$ cat config.mk
export PLATFORM = asap7
export DESIGN_NAME = ram_port_arbiter
export DESIGN_NICKNAME = d
export VERILOG_FILES = /design/src/rtl/ram_port_arbiter.sv
export SDC_FILE = /design/constraint.sdc
export NUM_CORES = 1
export LEC_CHECK = 0
export BUFFER_PORTS_ARGS = -buffer_cell BUFx2_ASAP7_75t_R
export CAP_MARGIN = 10
export CORE_MARGIN = 1
export CORE_UTILIZATION = 42
export CORNER = TC
export DETAILED_ROUTE_END_ITERATION = 8
export GPL_TIMING_DRIVEN = 0
export HOLD_SLACK_MARGIN = 8.0
export PLACE_DENSITY = 0.87
export SLEW_MARGIN = 20
export SYNTH_ARGS = -nofsm -noshare
export SYNTH_HDL_FRONTEND = slang
export SYNTH_SLANG_ARGS = --single-unit
$ cat constraint.sdc
# times in ps, capacitances in fF
create_clock -name clk -period 230 [get_ports clk]
set_input_delay 23 -clock clk [delete_from_list [all_inputs] [get_ports clk]]
set_output_delay 23 -clock clk [all_outputs]
set_load 10 [all_outputs]
$ cat src/rtl/ram_port_arbiter.sv
// Single-port RAM arbiter: CPU has priority, and a starvation counter bounds the aux wait.
// Aux may hold the port for locked bursts of up to AUX_MAX_BURST grants.
module ram_port_arbiter #(
  parameter int unsigned ADDR_W        = 7,
  parameter int unsigned DATA_W        = 8,
  parameter int unsigned AUX_MAX_WAIT  = 4,
  parameter int unsigned AUX_MAX_BURST = 8
) (
  input  logic              clk,
  input  logic              reset,
  input  logic              cpu_req,
  input  logic              cpu_we,
  input  logic [ADDR_W-1:0] cpu_addr,
  input  logic [DATA_W-1:0] cpu_wdata,
  output logic              cpu_gnt,
  output logic [DATA_W-1:0] cpu_rdata,
  output logic              cpu_rvalid,
  input  logic              aux_req,
  input  logic              aux_we,
  input  logic              aux_lock,
  input  logic [ADDR_W-1:0] aux_addr,
  input  logic [DATA_W-1:0] aux_wdata,
  output logic              aux_gnt,
  output logic [DATA_W-1:0] aux_rdata,
  output logic              aux_rvalid,
  output logic [ADDR_W-1:0] ram_addr,
  output logic [DATA_W-1:0] ram_data,
  output logic              ram_en,
  input  logic [DATA_W-1:0] ram_q,
  output logic              aux_starved
);

  localparam logic [3:0] LP_MAX_WAIT  = 4'(AUX_MAX_WAIT);
  localparam logic [3:0] LP_MAX_BURST = 4'(AUX_MAX_BURST);

  typedef enum logic {
    CPU_PRI,
    AUX_BURST
  } state_t;

  state_t            r_state;
  logic [3:0]        r_wait_cnt;
  logic [3:0]        r_burst_cnt;
  logic [DATA_W-1:0] r_cpu_rdata;
  logic [DATA_W-1:0] r_aux_rdata;
  logic              r_cpu_rvalid;
  logic              r_aux_rvalid;

  logic              w_cpu_gnt;
  logic              w_aux_gnt;
  logic              w_starved;
  logic [3:0]        w_burst_next;

  assign w_starved    = (r_wait_cnt == LP_MAX_WAIT);
  assign w_burst_next = r_burst_cnt + {3'b000, w_aux_gnt};

  always_comb begin
    w_cpu_gnt = 1'b0;
    w_aux_gnt = 1'b0;
    if (!reset) begin
      case (r_state)
        CPU_PRI: begin
          w_aux_gnt = aux_req & (~cpu_req | w_starved);
          w_cpu_gnt = cpu_req & ~w_aux_gnt;
        end
        AUX_BURST: begin
          w_aux_gnt = aux_req;
          w_cpu_gnt = 1'b0;
        end
        default: begin
          w_aux_gnt = 1'b0;
          w_cpu_gnt = 1'b0;
        end
      endcase
    end
  end

  always_comb begin
    ram_addr = '0;
    ram_data = '0;
    ram_en   = 1'b0;
    if (w_aux_gnt) begin
      ram_addr = aux_addr;
      ram_data = aux_wdata;
      ram_en   = aux_we;
    end else if (w_cpu_gnt) begin
      ram_addr = cpu_addr;
      ram_data = cpu_wdata;
      ram_en   = cpu_we;
    end
  end

  always_ff @(posedge clk) begin
    if (reset) begin
      r_state      <= CPU_PRI;
      r_wait_cnt   <= '0;
      r_burst_cnt  <= '0;
      r_cpu_rdata  <= '0;
      r_aux_rdata  <= '0;
      r_cpu_rvalid <= 1'b0;
      r_aux_rvalid <= 1'b0;
    end else begin
      r_cpu_rvalid <= w_cpu_gnt & ~cpu_we;
      r_aux_rvalid <= w_aux_gnt & ~aux_we;
      if (w_cpu_gnt && !cpu_we) r_cpu_rdata <= ram_q;
      if (w_aux_gnt && !aux_we) r_aux_rdata <= ram_q;

      if (w_aux_gnt || !aux_req) r_wait_cnt <= '0;
      else if (!w_starved)       r_wait_cnt <= r_wait_cnt + 4'd1;

      case (r_state)
        CPU_PRI: begin
          // A limit of one means the entry grant already completes the burst.
          if (w_aux_gnt && aux_lock && (LP_MAX_BURST > 4'd1)) begin
            r_state     <= AUX_BURST;
            r_burst_cnt <= 4'd1;
          end
        end
        AUX_BURST: begin
          if (!aux_lock || !aux_req || (w_burst_next == LP_MAX_BURST)) begin
            r_state     <= CPU_PRI;
            r_burst_cnt <= '0;
          end else begin
            r_burst_cnt <= w_burst_next;
          end
        end
        default: begin
          r_state     <= CPU_PRI;
          r_burst_cnt <= '0;
        end
      endcase
    end
  end

  assign cpu_gnt     = w_cpu_gnt;
  assign aux_gnt     = w_aux_gnt;
  assign cpu_rdata   = r_cpu_rdata;
  assign aux_rdata   = r_aux_rdata;
  assign cpu_rvalid  = r_cpu_rvalid;
  assign aux_rvalid  = r_aux_rvalid;
  assign aux_starved = w_starved;

endmodule
==> flow_results.xml, run 1 <==
<?xml version="1.0" encoding="UTF-8"?>
<metrics>
  <group name="status">
    <metric name="outcome" unit="">finished with violations</metric>
    <metric name="violated_checks" unit="">setup timing</metric>
  </group>
  <group name="routing">
    <metric name="finalWirelength" unit="um">601</metric>
    <metric name="drt-initial-drc-count" unit="">46</metric>
    <metric name="routed_wire_length_per_instance" unit="um">1.827</metric>
    <metric name="vias" unit="">2028</metric>
    <metric name="drcViolationCount" unit="">0</metric>
    <metric name="antenna_violating_nets_post_route" unit="">0</metric>
    <metric name="via_per_inst" unit="">6.164</metric>
    <metric name="drt_first_pass_iters" unit="">4</metric>
  </group>
  <group name="timing">
    <metric name="max_freq" unit="GHz">3.148</metric>
    <metric name="finClkSkew" unit="ps">4.049</metric>
    <metric name="min_period_over_period" unit="%">138.1</metric>
    <metric name="worst_pin_slew" unit="ps">54.09</metric>
    <metric name="slew_headroom" unit="%">83.10</metric>
    <metric name="layout_setup_ws" unit="ps">-87.66</metric>
    <metric name="timing.final.hold_violations" unit="">0</metric>
    <metric name="final.setup.tns" unit="ps">-1725</metric>
    <metric name="finalCriticalPeriod" unit="ps">317.7</metric>
    <metric name="finalSetupViolCount" unit="">37</metric>
    <metric name="unrepaired_setup_endpoints_after_global_routing" unit="">true</metric>
    <metric name="report.final.slew_viol_count" unit="">0</metric>
  </group>
  <group name="power">
    <metric name="sw_frac_of_total" unit="%">35.37</metric>
    <metric name="p_switching" unit="mW">0.1175</metric>
    <metric name="seq_power_share" unit="%">43.9</metric>
    <metric name="power_per_cell_area" unit="mW/mm2">9826</metric>
    <metric name="irDropWorstVdd" unit="mV">3.458</metric>
    <metric name="power.share.clock" unit="%">19.3</metric>
    <metric name="comb_power_share" unit="%">36.8</metric>
    <metric name="internal-power" unit="mW">0.2146</metric>
    <metric name="finalPower" unit="mW">0.3321</metric>
    <metric name="p_leak" unit="nW">36.47</metric>
  </group>
  <group name="synthesis">
    <metric name="postSynth.topFlopCell" unit="">DFFHQNx1</metric>
    <metric name="synthesis.area_per_instance" unit="um2">0.1327</metric>
    <metric name="mappedNetlistNets" unit="">202</metric>
    <metric name="yosys_register_bits" unit="">27</metric>
    <metric name="async_flop_share" unit="%">0</metric>
    <metric name="synthDistinctLibCells" unit="">31</metric>
    <metric name="synth_area_leader_cell" unit="">DFFHQNx1</metric>
    <metric name="yosysTopAreaCellShare" unit="%">37.79</metric>
    <metric name="synth_cells" unit="">157</metric>
    <metric name="seq_area_frac_synth" unit="%">37.79</metric>
    <metric name="mappedNetlistArea" unit="um2">20.84</metric>
    <metric name="synth_warnings" unit="">1</metric>
    <metric name="synth_top_cells_by_area" unit="">DFFHQNx1 38%, OA211x2 9.5%, AO22x2 6.3%</metric>
  </group>
  <group name="floorplan">
    <metric name="floorplan.die.height" unit="um">9.043</metric>
    <metric name="initial_utilization" unit="%">44.31</metric>
    <metric name="core_area" unit="um2">47.02</metric>
    <metric name="pin_count" unit="">82</metric>
    <metric name="fp.dieArea" unit="um2">81.78</metric>
    <metric name="floorplan.die.width" unit="um">9.043</metric>
    <metric name="row_count" unit="">25</metric>
  </group>
  <group name="worst_setup_path">
    <metric name="timing.critical_path.max_delay_family" unit="">buffers and inverters</metric>
    <metric name="slowest_stage" unit="">DFFHQNx1</metric>
    <metric name="worstPathCellList" unit="">BUFx6f &gt; NAND2x2 &gt; AO31x2 &gt; NAND3x2 &gt; INVx2 &gt; BUFx6f &gt; BUFx12f &gt; AO22x2 &gt; BUFx6f</metric>
    <metric name="worst-path-max-fanout" unit="">10</metric>
    <metric name="rrSetupSlack" unit="ps">-22</metric>
    <metric name="critical_path.startpoint_type" unit="">register</metric>
    <metric name="path_common_cell" unit="">BUFx6f</metric>
    <metric name="worst-path-buf-inv" unit="">5</metric>
    <metric name="critPathCaptureType" unit="">output port</metric>
    <metric name="setup.worst_path.class" unit="">reg2out</metric>
    <metric name="data_arrival_time_of_the_critical_path" unit="ps">295</metric>
    <metric name="timing.critical_path.required" unit="ps">207</metric>
    <metric name="timing.critical_path.slowest_cell_delay" unit="ps">62</metric>
  </group>
  <group name="global_routing">
    <metric name="globalRoute.totalOverflow" unit="">0</metric>
    <metric name="grt_start_max_net_pins" unit="">18</metric>
    <metric name="grt_pass1_wl" unit="um">898</metric>
    <metric name="global_route.usage.total" unit="%">8.824</metric>
    <metric name="via_count_of_the_first_global_routing_pass" unit="">1982</metric>
  </group>
  <group name="final_layout">
    <metric name="stdcell_count" unit="">329</metric>
    <metric name="n_antenna_cell" unit="">0</metric>
    <metric name="layout.cells.most_common_list" unit="">90 x BUFx2, 26 x INVx1, 26 x DFFHQNx1</metric>
    <metric name="finalCoreUtilization" unit="%">71.88</metric>
    <metric name="area_growth_syn_to_layout" unit="%">62.21</metric>
    <metric name="finalNetCount" unit="">325</metric>
    <metric name="nFillCells" unit="">203</metric>
    <metric name="most_common_cell_after_layout_fill_and_taps_aside" unit="">BUFx2</metric>
    <metric name="drive_above_1_share" unit="%">63.80</metric>
  </group>
  <group name="clock_tree">
    <metric name="insertion_delay" unit="ps">53</metric>
    <metric name="clk_pin_slew_worst_paths" unit="ps">50</metric>
    <metric name="max-clock-path-buffers" unit="">2</metric>
    <metric name="tritoncts.num_buffers" unit="">3</metric>
    <metric name="numClockSinks" unit="">27</metric>
    <metric name="cts_tree" unit="">built</metric>
    <metric name="htree_levels" unit="">1</metric>
    <metric name="root_buffer" unit="">BUFx2</metric>
  </group>
  <group name="hold_path">
    <metric name="hp-class" unit="">in2reg</metric>
  </group>
  <group name="placement">
    <metric name="placed_cells" unit="">285</metric>
    <metric name="detailedPlacementHpwl" unit="um">386</metric>
    <metric name="port_buf_inserts" unit="">78</metric>
    <metric name="routabilityCongestion" unit="">0.5179</metric>
    <metric name="pre_cts_ws" unit="ps">-61.90</metric>
  </group>
  <group name="job">
    <metric name="maxCapViolations" unit="">0</metric>
  </group>
</metrics>
==> timing repair <==
item | CTS | global route
hold buffers | 22 | 0
resized for setup | 69 | 3
setup buffers | 12 | 4
endpoints found under the hold margin | 13 | 0
cloned | 5 | 1
setup endpoints to repair | 38 | 40
pin swaps | 17 | 9
==> routing by layer <==
| layer | global-route usage [%] | routed length [um] | vias to the layer above | share of wire (%) |
|---|---|---|---|---|
| M3 | 18.78 | 287 | 148 | 48 |
| M4 | 3.177 | 78 | 23 | 13 |
| M1 | - | - | 796 | - |
| M2 | 17.75 | 212 | 1061 | 35 |
| M5 | 2.999 | 23 | 0 | 3.8 |
| M7 | 0 | 0 | - | 0 |
| M6 | 0 | 0 | 0 | 0 |
==> power groups by stage <==
| stage | Clock, mW | Combinational [mW] | Sequential [mW] |
|---|---|---|---|
| 6_report | 0.0642 | 0.122 | 0.146 |
| 5_1_grt | 0.0677 | 0.125 | 0.146 |
| 4_1_cts | 0.0643 | 0.121 | 0.146 |
| 3_5_place_dp | 0 | 0.0958 | 0.152 |
| 3_3_place_gp | 0 | 0.0955 | 0.152 |
| 2_1_floorplan | 0 | 0.0688 | 0.152 |
==> cell families after synthesis <==
kind of cell / share of synthesized area [%]
AOI/OAI and AO/OA: 30.72
buffers and inverters: 12.18
and+or+nand+nor: 17.77
DFF: 37.79
xor gates and xnor gates: 1.540
==> flip-flops by register name, indices dropped and copies added (netlist names) <==
| name | count |
|---|---|
| aux_rdata | 8 |
| aux_rvalid | 1 |
| cpu_rdata | 8 |
| cpu_rvalid | 1 |
| r_burst_cnt | 4 |
| r_state | 1 |
| r_wait_cnt | 4 |
==> worst paths after layout <==
path / cells after the start / end / start
max: 9 / ram_addr[1] / r_state
min reg2reg: 2 / r_burst_cnt[3] / r_burst_cnt[3]
min: 3 / r_state / aux_req
max reg2reg: 7 / cpu_rdata[4] / r_wait_cnt[0]
==> stage by stage <==
stage / hold slack (ps) / instance area, um2
5_1_grt: 8.262 / 33.80
4_1_cts: 8.017 / 33.72
3_5_place_dp: 41.60 / 28.20
2_1_floorplan: 17.71 / 21.05
6_report: 10.04 / 33.80
3_3_place_gp: 41.29 / 28.20
==> synth_stat cells (2+ instances only) <==
cell type,instances
OA211x2,17
OR3x1,10
NOR2x1,3
BUFx6f,4
BUFx2,4
BUFx4f,2
AND4x1,5
NAND2x1,4
AO22x2,9
AO22x1,7
INVx2,2
AOI21x1,2
OAI21x1,2
AO21x1,14
AND2x2,4
DFFHQNx1,27
INVx1,26
XOR2x2,2
==> worst reg2reg max path: stages (launching register included) <==
cell,delay (ps)
DFFHQNx1,66
AND2x4,25
AND3x4,27
AO21x1,21
BUFx6f,22
BUFx3,30
OA211x2,36
AO21x1,16
==> final cells by class <==
cell class	count	area (um2)	area share, %
Buffer	11	1.575	4.659
Inverter	28	1.312	3.883
Timing Repair inverter	1	0.08748	0.2588
Tap cell	50	1.458	4.314
Sequential cell	27	7.888	23.34
Clock buffer	3	0.2187	0.6471
Multi-Input combinational cell	93	10.83	32.05
Clock inverter	1	0.1166	0.3451
Timing Repair Buffer	115	10.31	30.50
(Power assumes the default switching activity.)
==> run 2: changes to the inputs <==
- SKIP_CTS_REPAIR_TIMING: not set -> 1
==> run 2 against run 1 <==
- the flow still finishes with violations (setup timing)
- sequential share of layout area is 0.14 points higher
- fmax down 8.0%
- sequential power about the same
- critical path depth decreased by 1
- largest power group unchanged
==> flow_results.xml, run 2 (same netlist as run 1, synthesis figures left out) <==
<?xml version="1.0" encoding="UTF-8"?>
<metrics>
  <group name="status">
    <metric name="outcome" unit="">finished with violations</metric>
    <metric name="violated_checks" unit="">setup timing</metric>
  </group>
  <group name="routing">
    <metric name="antenna_violating_nets_post_route" unit="">0</metric>
    <metric name="vias" unit="">1994</metric>
    <metric name="drt-initial-drc-count" unit="">73</metric>
    <metric name="via_per_inst" unit="">6.135</metric>
    <metric name="m4RoutedLength" unit="um">77</metric>
    <metric name="drt_first_pass_iters" unit="">4</metric>
    <metric name="drcViolationCount" unit="">0</metric>
    <metric name="wl_m2" unit="um">206</metric>
    <metric name="finalWirelength" unit="um">567</metric>
    <metric name="routed_wire_length_per_instance" unit="um">1.745</metric>
    <metric name="wl_m3" unit="um">262</metric>
  </group>
  <group name="floorplan">
    <metric name="floorplan.die.height" unit="um">9.043</metric>
    <metric name="initial_utilization" unit="%">44.31</metric>
    <metric name="row_count" unit="">25</metric>
    <metric name="floorplan.die.width" unit="um">9.043</metric>
    <metric name="fp.dieArea" unit="um2">81.78</metric>
    <metric name="pin_count" unit="">82</metric>
    <metric name="core_area" unit="um2">47.02</metric>
  </group>
  <group name="clock_tree">
    <metric name="insertion_delay" unit="ps">54</metric>
    <metric name="max-clock-path-buffers" unit="">2</metric>
    <metric name="tritoncts.num_buffers" unit="">3</metric>
    <metric name="clk_pin_slew_worst_paths" unit="ps">53</metric>
    <metric name="cts_tree" unit="">built</metric>
    <metric name="numClockSinks" unit="">27</metric>
    <metric name="htree_levels" unit="">1</metric>
    <metric name="root_buffer" unit="">BUFx2</metric>
  </group>
  <group name="timing">
    <metric name="finClkSkew" unit="ps">4.365</metric>
    <metric name="worst_pin_slew" unit="ps">60.18</metric>
    <metric name="finalCriticalPeriod" unit="ps">345.4</metric>
    <metric name="report.final.slew_viol_count" unit="">0</metric>
    <metric name="unrepaired_setup_endpoints_after_global_routing" unit="">true</metric>
    <metric name="finalSetupViolCount" unit="">40</metric>
    <metric name="slew_headroom" unit="%">81.19</metric>
    <metric name="layout_setup_ws" unit="ps">-115.4</metric>
    <metric name="min_period_over_period" unit="%">150.2</metric>
    <metric name="max_freq" unit="GHz">2.895</metric>
    <metric name="timing.final.hold_violations" unit="">0</metric>
  </group>
  <group name="worst_setup_path">
    <metric name="timing.critical_path.required" unit="ps">207</metric>
    <metric name="timing.critical_path.slowest_cell_delay" unit="ps">77</metric>
    <metric name="data_arrival_time_of_the_critical_path" unit="ps">322</metric>
    <metric name="path_common_cell" unit="">BUFx6f</metric>
    <metric name="worstPathCellList" unit="">AND2x4 &gt; AO31x2 &gt; NAND3x2 &gt; INVx3 &gt; BUFx6f &gt; BUFx12f &gt; AO22x2 &gt; BUFx6f</metric>
    <metric name="critical_path.startpoint_type" unit="">register</metric>
    <metric name="worst-path-max-fanout" unit="">10</metric>
    <metric name="setup.worst_path.class" unit="">reg2out</metric>
    <metric name="slowest_stage" unit="">DFFHQNx1</metric>
    <metric name="critPathCaptureType" unit="">output port</metric>
  </group>
  <group name="placement">
    <metric name="routabilityCongestion" unit="">0.5179</metric>
    <metric name="detailedPlacementHpwl" unit="um">386</metric>
    <metric name="dpl-instance-area" unit="um2">28.20</metric>
    <metric name="pre_cts_ws" unit="ps">-61.90</metric>
    <metric name="port_buf_inserts" unit="">78</metric>
  </group>
  <group name="final_layout">
    <metric name="most_common_cell_after_layout_fill_and_taps_aside" unit="">BUFx2</metric>
    <metric name="drive_above_1_share" unit="%">63.64</metric>
    <metric name="area_growth_syn_to_layout" unit="%">60.95</metric>
    <metric name="finalNetCount" unit="">321</metric>
    <metric name="layout.cells.most_common_list" unit="">91 x BUFx2, 27 x DFFHQNx1, 26 x INVx1</metric>
    <metric name="n_antenna_cell" unit="">0</metric>
    <metric name="design_area" unit="um2">33.53</metric>
    <metric name="nFillCells" unit="">203</metric>
  </group>
  <group name="power">
    <metric name="finalPower" unit="mW">0.3306</metric>
    <metric name="p_leak" unit="nW">36.57</metric>
    <metric name="irDropWorstVdd" unit="mV">2.845</metric>
    <metric name="power_per_cell_area" unit="mW/mm2">9860</metric>
  </group>
  <group name="global_routing">
    <metric name="via_count_of_the_first_global_routing_pass" unit="">1715</metric>
    <metric name="global_route.usage.total" unit="%">7.121</metric>
    <metric name="grt_pass1_wl" unit="um">741</metric>
    <metric name="globalRoute.totalOverflow" unit="">0</metric>
    <metric name="grt_start_max_net_pins" unit="">18</metric>
  </group>
  <group name="hold_path">
    <metric name="hp-class" unit="">in2reg</metric>
  </group>
  <group name="job">
    <metric name="maxCapViolations" unit="">0</metric>
  </group>
</metrics>
[run 2: cell count changes in the layout (fill, tap and decap cells not counted), moves of 2 or more]
cell    change
AO22x1      -3
NOR2x2      -2
BUFx3       -5
AO22x2      +3
[run 2: layout make-up]
class                      instances  area (um2)  area share (%)
buffer                            11       1.575           4.696
sequential                        27       7.873           23.48
tap                               50       1.458           4.348
multi-input combinational         92       10.61           31.65
clock buffer                       3      0.2187          0.6522
inverter                          28       1.327           3.957
clock inverter                     1      0.1166          0.3478
timing repair buffer             113       10.35           30.87
[run 2: critical path: cells and delay by family (launching register included)]
family | cells | cell delay, ps
compound gates | 2 | 58
buf+inv | 4 | 75
simple gates | 2 | 56
flops | 1 | 77
[run 2: routing by layer]
metal  track usage (%)  part of all wire [%]  vias up
M7                   0                     0        -
M6                   0                     0        0
M5               2.944                   3.7        0
M4               3.125                    14       26
M3               13.32                    46      165
M2               15.51                    36     1016
M1                   -                     -      787
[run 2: final timing paths]
| path | start | slack (ps) | endpoint | depth (start not counted) |
|---|---|---|---|---|
| hold reg to reg | r_burst_cnt[3] | 70 | r_burst_cnt[3] | 2 |
| hold / removal | cpu_we | 11 | cpu_rvalid | 3 |
| setup reg to reg | r_wait_cnt[0] | -39 | cpu_rdata[4] | 8 |
| setup / recovery | r_wait_cnt[0] | -115 | ram_addr[4] | 8 |
[run 2: through the flow]
stage / std cells / util, % / TNS (ps) / hold slack [ps]
5_1_grt: 325 / 71.32 / -2985 / 10.12
2_1_floorplan: 157 / - / -870.8 / 17.71
3_5_place_dp: 285 / 59.97 / -1049 / 41.60
6_report: 325 / 71.32 / -2622 / 10.96
3_3_place_gp: 285 / 59.97 / -1044 / 41.29
4_1_cts: 289 / 60.68 / -2353 / -25.37
[run 2: report_power, final]
group,internal (mW),switching [mW]
clock,0.0169,0.0473
sequential,0.144,0.00220
combinational,0.0534,0.0670
==> run 3: changes to the inputs <==
--- a/config.mk
+++ b/config.mk
@@ -16,5 +16,4 @@
 export PLACE_DENSITY = 0.87
 export SKIP_CTS_REPAIR_TIMING = 1
-export SLEW_MARGIN = 20
 export SYNTH_ARGS = -nofsm -noshare
 export SYNTH_HDL_FRONTEND = slang
==> constraint.sdc (replaced) <==
# times in ps, capacitances in fF
create_clock -name clk -period 230 [get_ports clk]
set_input_delay 11.5 -clock clk [delete_from_list [all_inputs] [get_ports clk]]
set_output_delay 11.5 -clock clk [all_outputs]
set_load 10 [all_outputs]
==> run 3 against run 2 <==
- the run still ends with setup timing unresolved
- critical endpoint is now ram_data[6]
- combinational power grew 3%
- die area unchanged
- largest cell class unchanged
- critical path depth is the same
- count of clock-buffer cells in the layout is 1 higher
- worst setup slack improved by 14 ps
- clock power rose by 59%
==> flow_results.xml, run 3 (same netlist as run 1, synthesis figures left out) <==
<?xml version="1.0" encoding="UTF-8"?>
<metrics>
  <group name="status">
    <metric name="violated_checks" unit="">setup timing</metric>
    <metric name="outcome" unit="">finished with violations</metric>
  </group>
  <group name="final_layout">
    <metric name="finalNetCount" unit="">331</metric>
    <metric name="drive_above_1_share" unit="%">64.91</metric>
    <metric name="design_area" unit="um2">34.37</metric>
    <metric name="n_antenna_cell" unit="">0</metric>
    <metric name="layout.cells.most_common_list" unit="">100 x BUFx2, 27 x DFFHQNx1, 26 x INVx1, 26 x BUFx6f, 17 x OA211x2</metric>
    <metric name="area_growth_syn_to_layout" unit="%">64.94</metric>
    <metric name="most_common_cell_after_layout_fill_and_taps_aside" unit="">BUFx2</metric>
  </group>
  <group name="timing">
    <metric name="final.setup.tns" unit="ps">-2213</metric>
    <metric name="finalSetupViolCount" unit="">38</metric>
    <metric name="finalCriticalPeriod" unit="ps">331.7</metric>
    <metric name="max_freq" unit="GHz">3.015</metric>
    <metric name="finClkSkew" unit="ps">4.662</metric>
    <metric name="slew_headroom" unit="%">80.04</metric>
    <metric name="min_period_over_period" unit="%">144.2</metric>
    <metric name="report.final.slew_viol_count" unit="">0</metric>
    <metric name="worst_pin_slew" unit="ps">63.87</metric>
    <metric name="timing.final.hold_violations" unit="">0</metric>
    <metric name="unrepaired_setup_endpoints_after_global_routing" unit="">true</metric>
    <metric name="layout_setup_ws" unit="ps">-101.7</metric>
  </group>
  <group name="routing">
    <metric name="routed_wire_length_per_instance" unit="um">1.827</metric>
    <metric name="vias" unit="">2061</metric>
    <metric name="via_per_inst" unit="">6.152</metric>
    <metric name="drt_first_pass_iters" unit="">3</metric>
    <metric name="drt-initial-drc-count" unit="">32</metric>
    <metric name="antenna_violating_nets_post_route" unit="">0</metric>
    <metric name="finalWirelength" unit="um">612</metric>
    <metric name="drcViolationCount" unit="">0</metric>
  </group>
  <group name="floorplan">
    <metric name="pin_count" unit="">82</metric>
    <metric name="core_area" unit="um2">47.02</metric>
    <metric name="initial_utilization" unit="%">44.31</metric>
    <metric name="floorplan.die.width" unit="um">9.043</metric>
    <metric name="fp.dieArea" unit="um2">81.78</metric>
    <metric name="row_count" unit="">25</metric>
    <metric name="floorplan.die.height" unit="um">9.043</metric>
  </group>
  <group name="worst_setup_path">
    <metric name="worst-path-buf-inv" unit="">4</metric>
    <metric name="rr_worst_depth" unit="">8</metric>
    <metric name="path_depth" unit="">8</metric>
    <metric name="setup.worst_path.class" unit="">reg2out</metric>
    <metric name="worst-path-max-fanout" unit="">10</metric>
    <metric name="rrSetupSlack" unit="ps">-35</metric>
    <metric name="timing.critical_path.max_delay_family" unit="">buffers and inverters</metric>
    <metric name="critPathCaptureType" unit="">output port</metric>
    <metric name="path_common_cell" unit="">BUFx6f</metric>
    <metric name="r2r_end" unit="">aux_rdata[5]</metric>
    <metric name="data_arrival_time_of_the_critical_path" unit="ps">320</metric>
    <metric name="worstPathCellList" unit="">AND2x4 &gt; AO31x2 &gt; NAND3x2 &gt; INVx3 &gt; BUFx6f &gt; BUFx12f &gt; AO22x2 &gt; BUFx6f</metric>
    <metric name="slowest_stage" unit="">DFFHQNx1</metric>
    <metric name="timing.critical_path.required" unit="ps">219</metric>
    <metric name="setup.worst_path.end" unit="">ram_data[6]</metric>
    <metric name="critical_path.startpoint_type" unit="">register</metric>
    <metric name="worst_r2r_startpoint" unit="">r_state</metric>
    <metric name="startpoint" unit="">r_wait_cnt[0]</metric>
    <metric name="timing.critical_path.slowest_cell_delay" unit="ps">76</metric>
  </group>
  <group name="clock_tree">
    <metric name="htree_levels" unit="">1</metric>
    <metric name="cts_tree" unit="">built</metric>
    <metric name="max-clock-path-buffers" unit="">2</metric>
    <metric name="clk_pin_slew_worst_paths" unit="ps">49</metric>
    <metric name="tritoncts.num_buffers" unit="">3</metric>
    <metric name="insertion_delay" unit="ps">53</metric>
    <metric name="root_buffer" unit="">BUFx2</metric>
    <metric name="numClockSinks" unit="">27</metric>
  </group>
  <group name="global_routing">
    <metric name="via_count_of_the_first_global_routing_pass" unit="">1647</metric>
    <metric name="global_route.usage.total" unit="%">7.145</metric>
    <metric name="grt_start_max_net_pins" unit="">17</metric>
    <metric name="globalRoute.totalOverflow" unit="">0</metric>
    <metric name="globalRoutem3Util" unit="%">13.16</metric>
    <metric name="grt-busiest-layer" unit="">M2</metric>
    <metric name="grt.m2_usage" unit="%">15.99</metric>
    <metric name="grt_use_m4" unit="%">3.229</metric>
    <metric name="grt_pass1_wl" unit="um">737</metric>
  </group>
  <group name="power">
    <metric name="power_per_cell_area" unit="mW/mm2">10810</metric>
    <metric name="p_switching" unit="mW">0.1158</metric>
    <metric name="irDropWorstVdd" unit="mV">3.415</metric>
    <metric name="finalPower" unit="mW">0.3715</metric>
    <metric name="comb_power_share" unit="%">33.3</metric>
    <metric name="internal-power" unit="mW">0.2557</metric>
    <metric name="sw_frac_of_total" unit="%">31.18</metric>
    <metric name="p_leak" unit="nW">37.15</metric>
    <metric name="power.share.clock" unit="%">27.4</metric>
    <metric name="seq_power_share" unit="%">39.3</metric>
  </group>
  <group name="job">
    <metric name="maxCapViolations" unit="">0</metric>
  </group>
  <group name="hold_path">
    <metric name="hp-class" unit="">in2reg</metric>
  </group>
  <group name="placement">
    <metric name="dpl-instance-area" unit="um2">28.20</metric>
    <metric name="port_buf_inserts" unit="">78</metric>
    <metric name="pre_cts_ws" unit="ps">-54.11</metric>
    <metric name="routabilityCongestion" unit="">0.5083</metric>
    <metric name="detailedPlacementHpwl" unit="um">386.5</metric>
  </group>
</metrics>
## run 3: worst min-delay path by stage
stage / startpoint / endpoint / cells after the start
floorplan: reset / r_burst_cnt[3] / 1
global placement: reset / r_burst_cnt[3] / 2
detailed placement: reset / r_burst_cnt[3] / 2
CTS: reset / r_burst_cnt[3] / 2
global route: aux_lock / r_state / 4
finish: aux_lock / r_state / 4
## run 3: tightest hold or removal path, stage by stage
cell and delay [ps]:
BUFx2 15, BUFx2 21, BUFx2 21, AND4x1 16
## run 3: final cells by class
type / count / area [um2]
fill: 194 / 12.66
timing repair buffer: 123 / 10.86
inverter: 28 / 1.327
multi-input combinational: 92 / 10.61
sequential: 27 / 7.873
tap: 50 / 1.458
buffer: 11 / 1.575
clock buffer: 4 / 0.6561
## run 3: power groups by stage
stage                     sequential, mW  clock (mW)  combinational (mW)
after detailed placement           0.152           0              0.0959
after global routing               0.146       0.104               0.127
after CTS                          0.146       0.101              0.0961
final                              0.146       0.102               0.124
after floorplan                    0.152           0              0.0688
after global placement             0.152           0              0.0955
## run 3: per-stage QoR
stage               util [%]  instances  hold WS, ps
CTS                    61.36        289       -35.07
global route           73.09        335        9.355
floorplan                  -        157        6.209
detailed placement     59.97        285        30.51
global placement       59.97        285        29.94
finish                 73.09        335        8.970
## run 3: routing by layer
metal  wire [um]  vias up
M1             -      807
M2           219     1057
M3           285      170
M4            89       27
M5            17        0
M6             0        0
M7             0        -
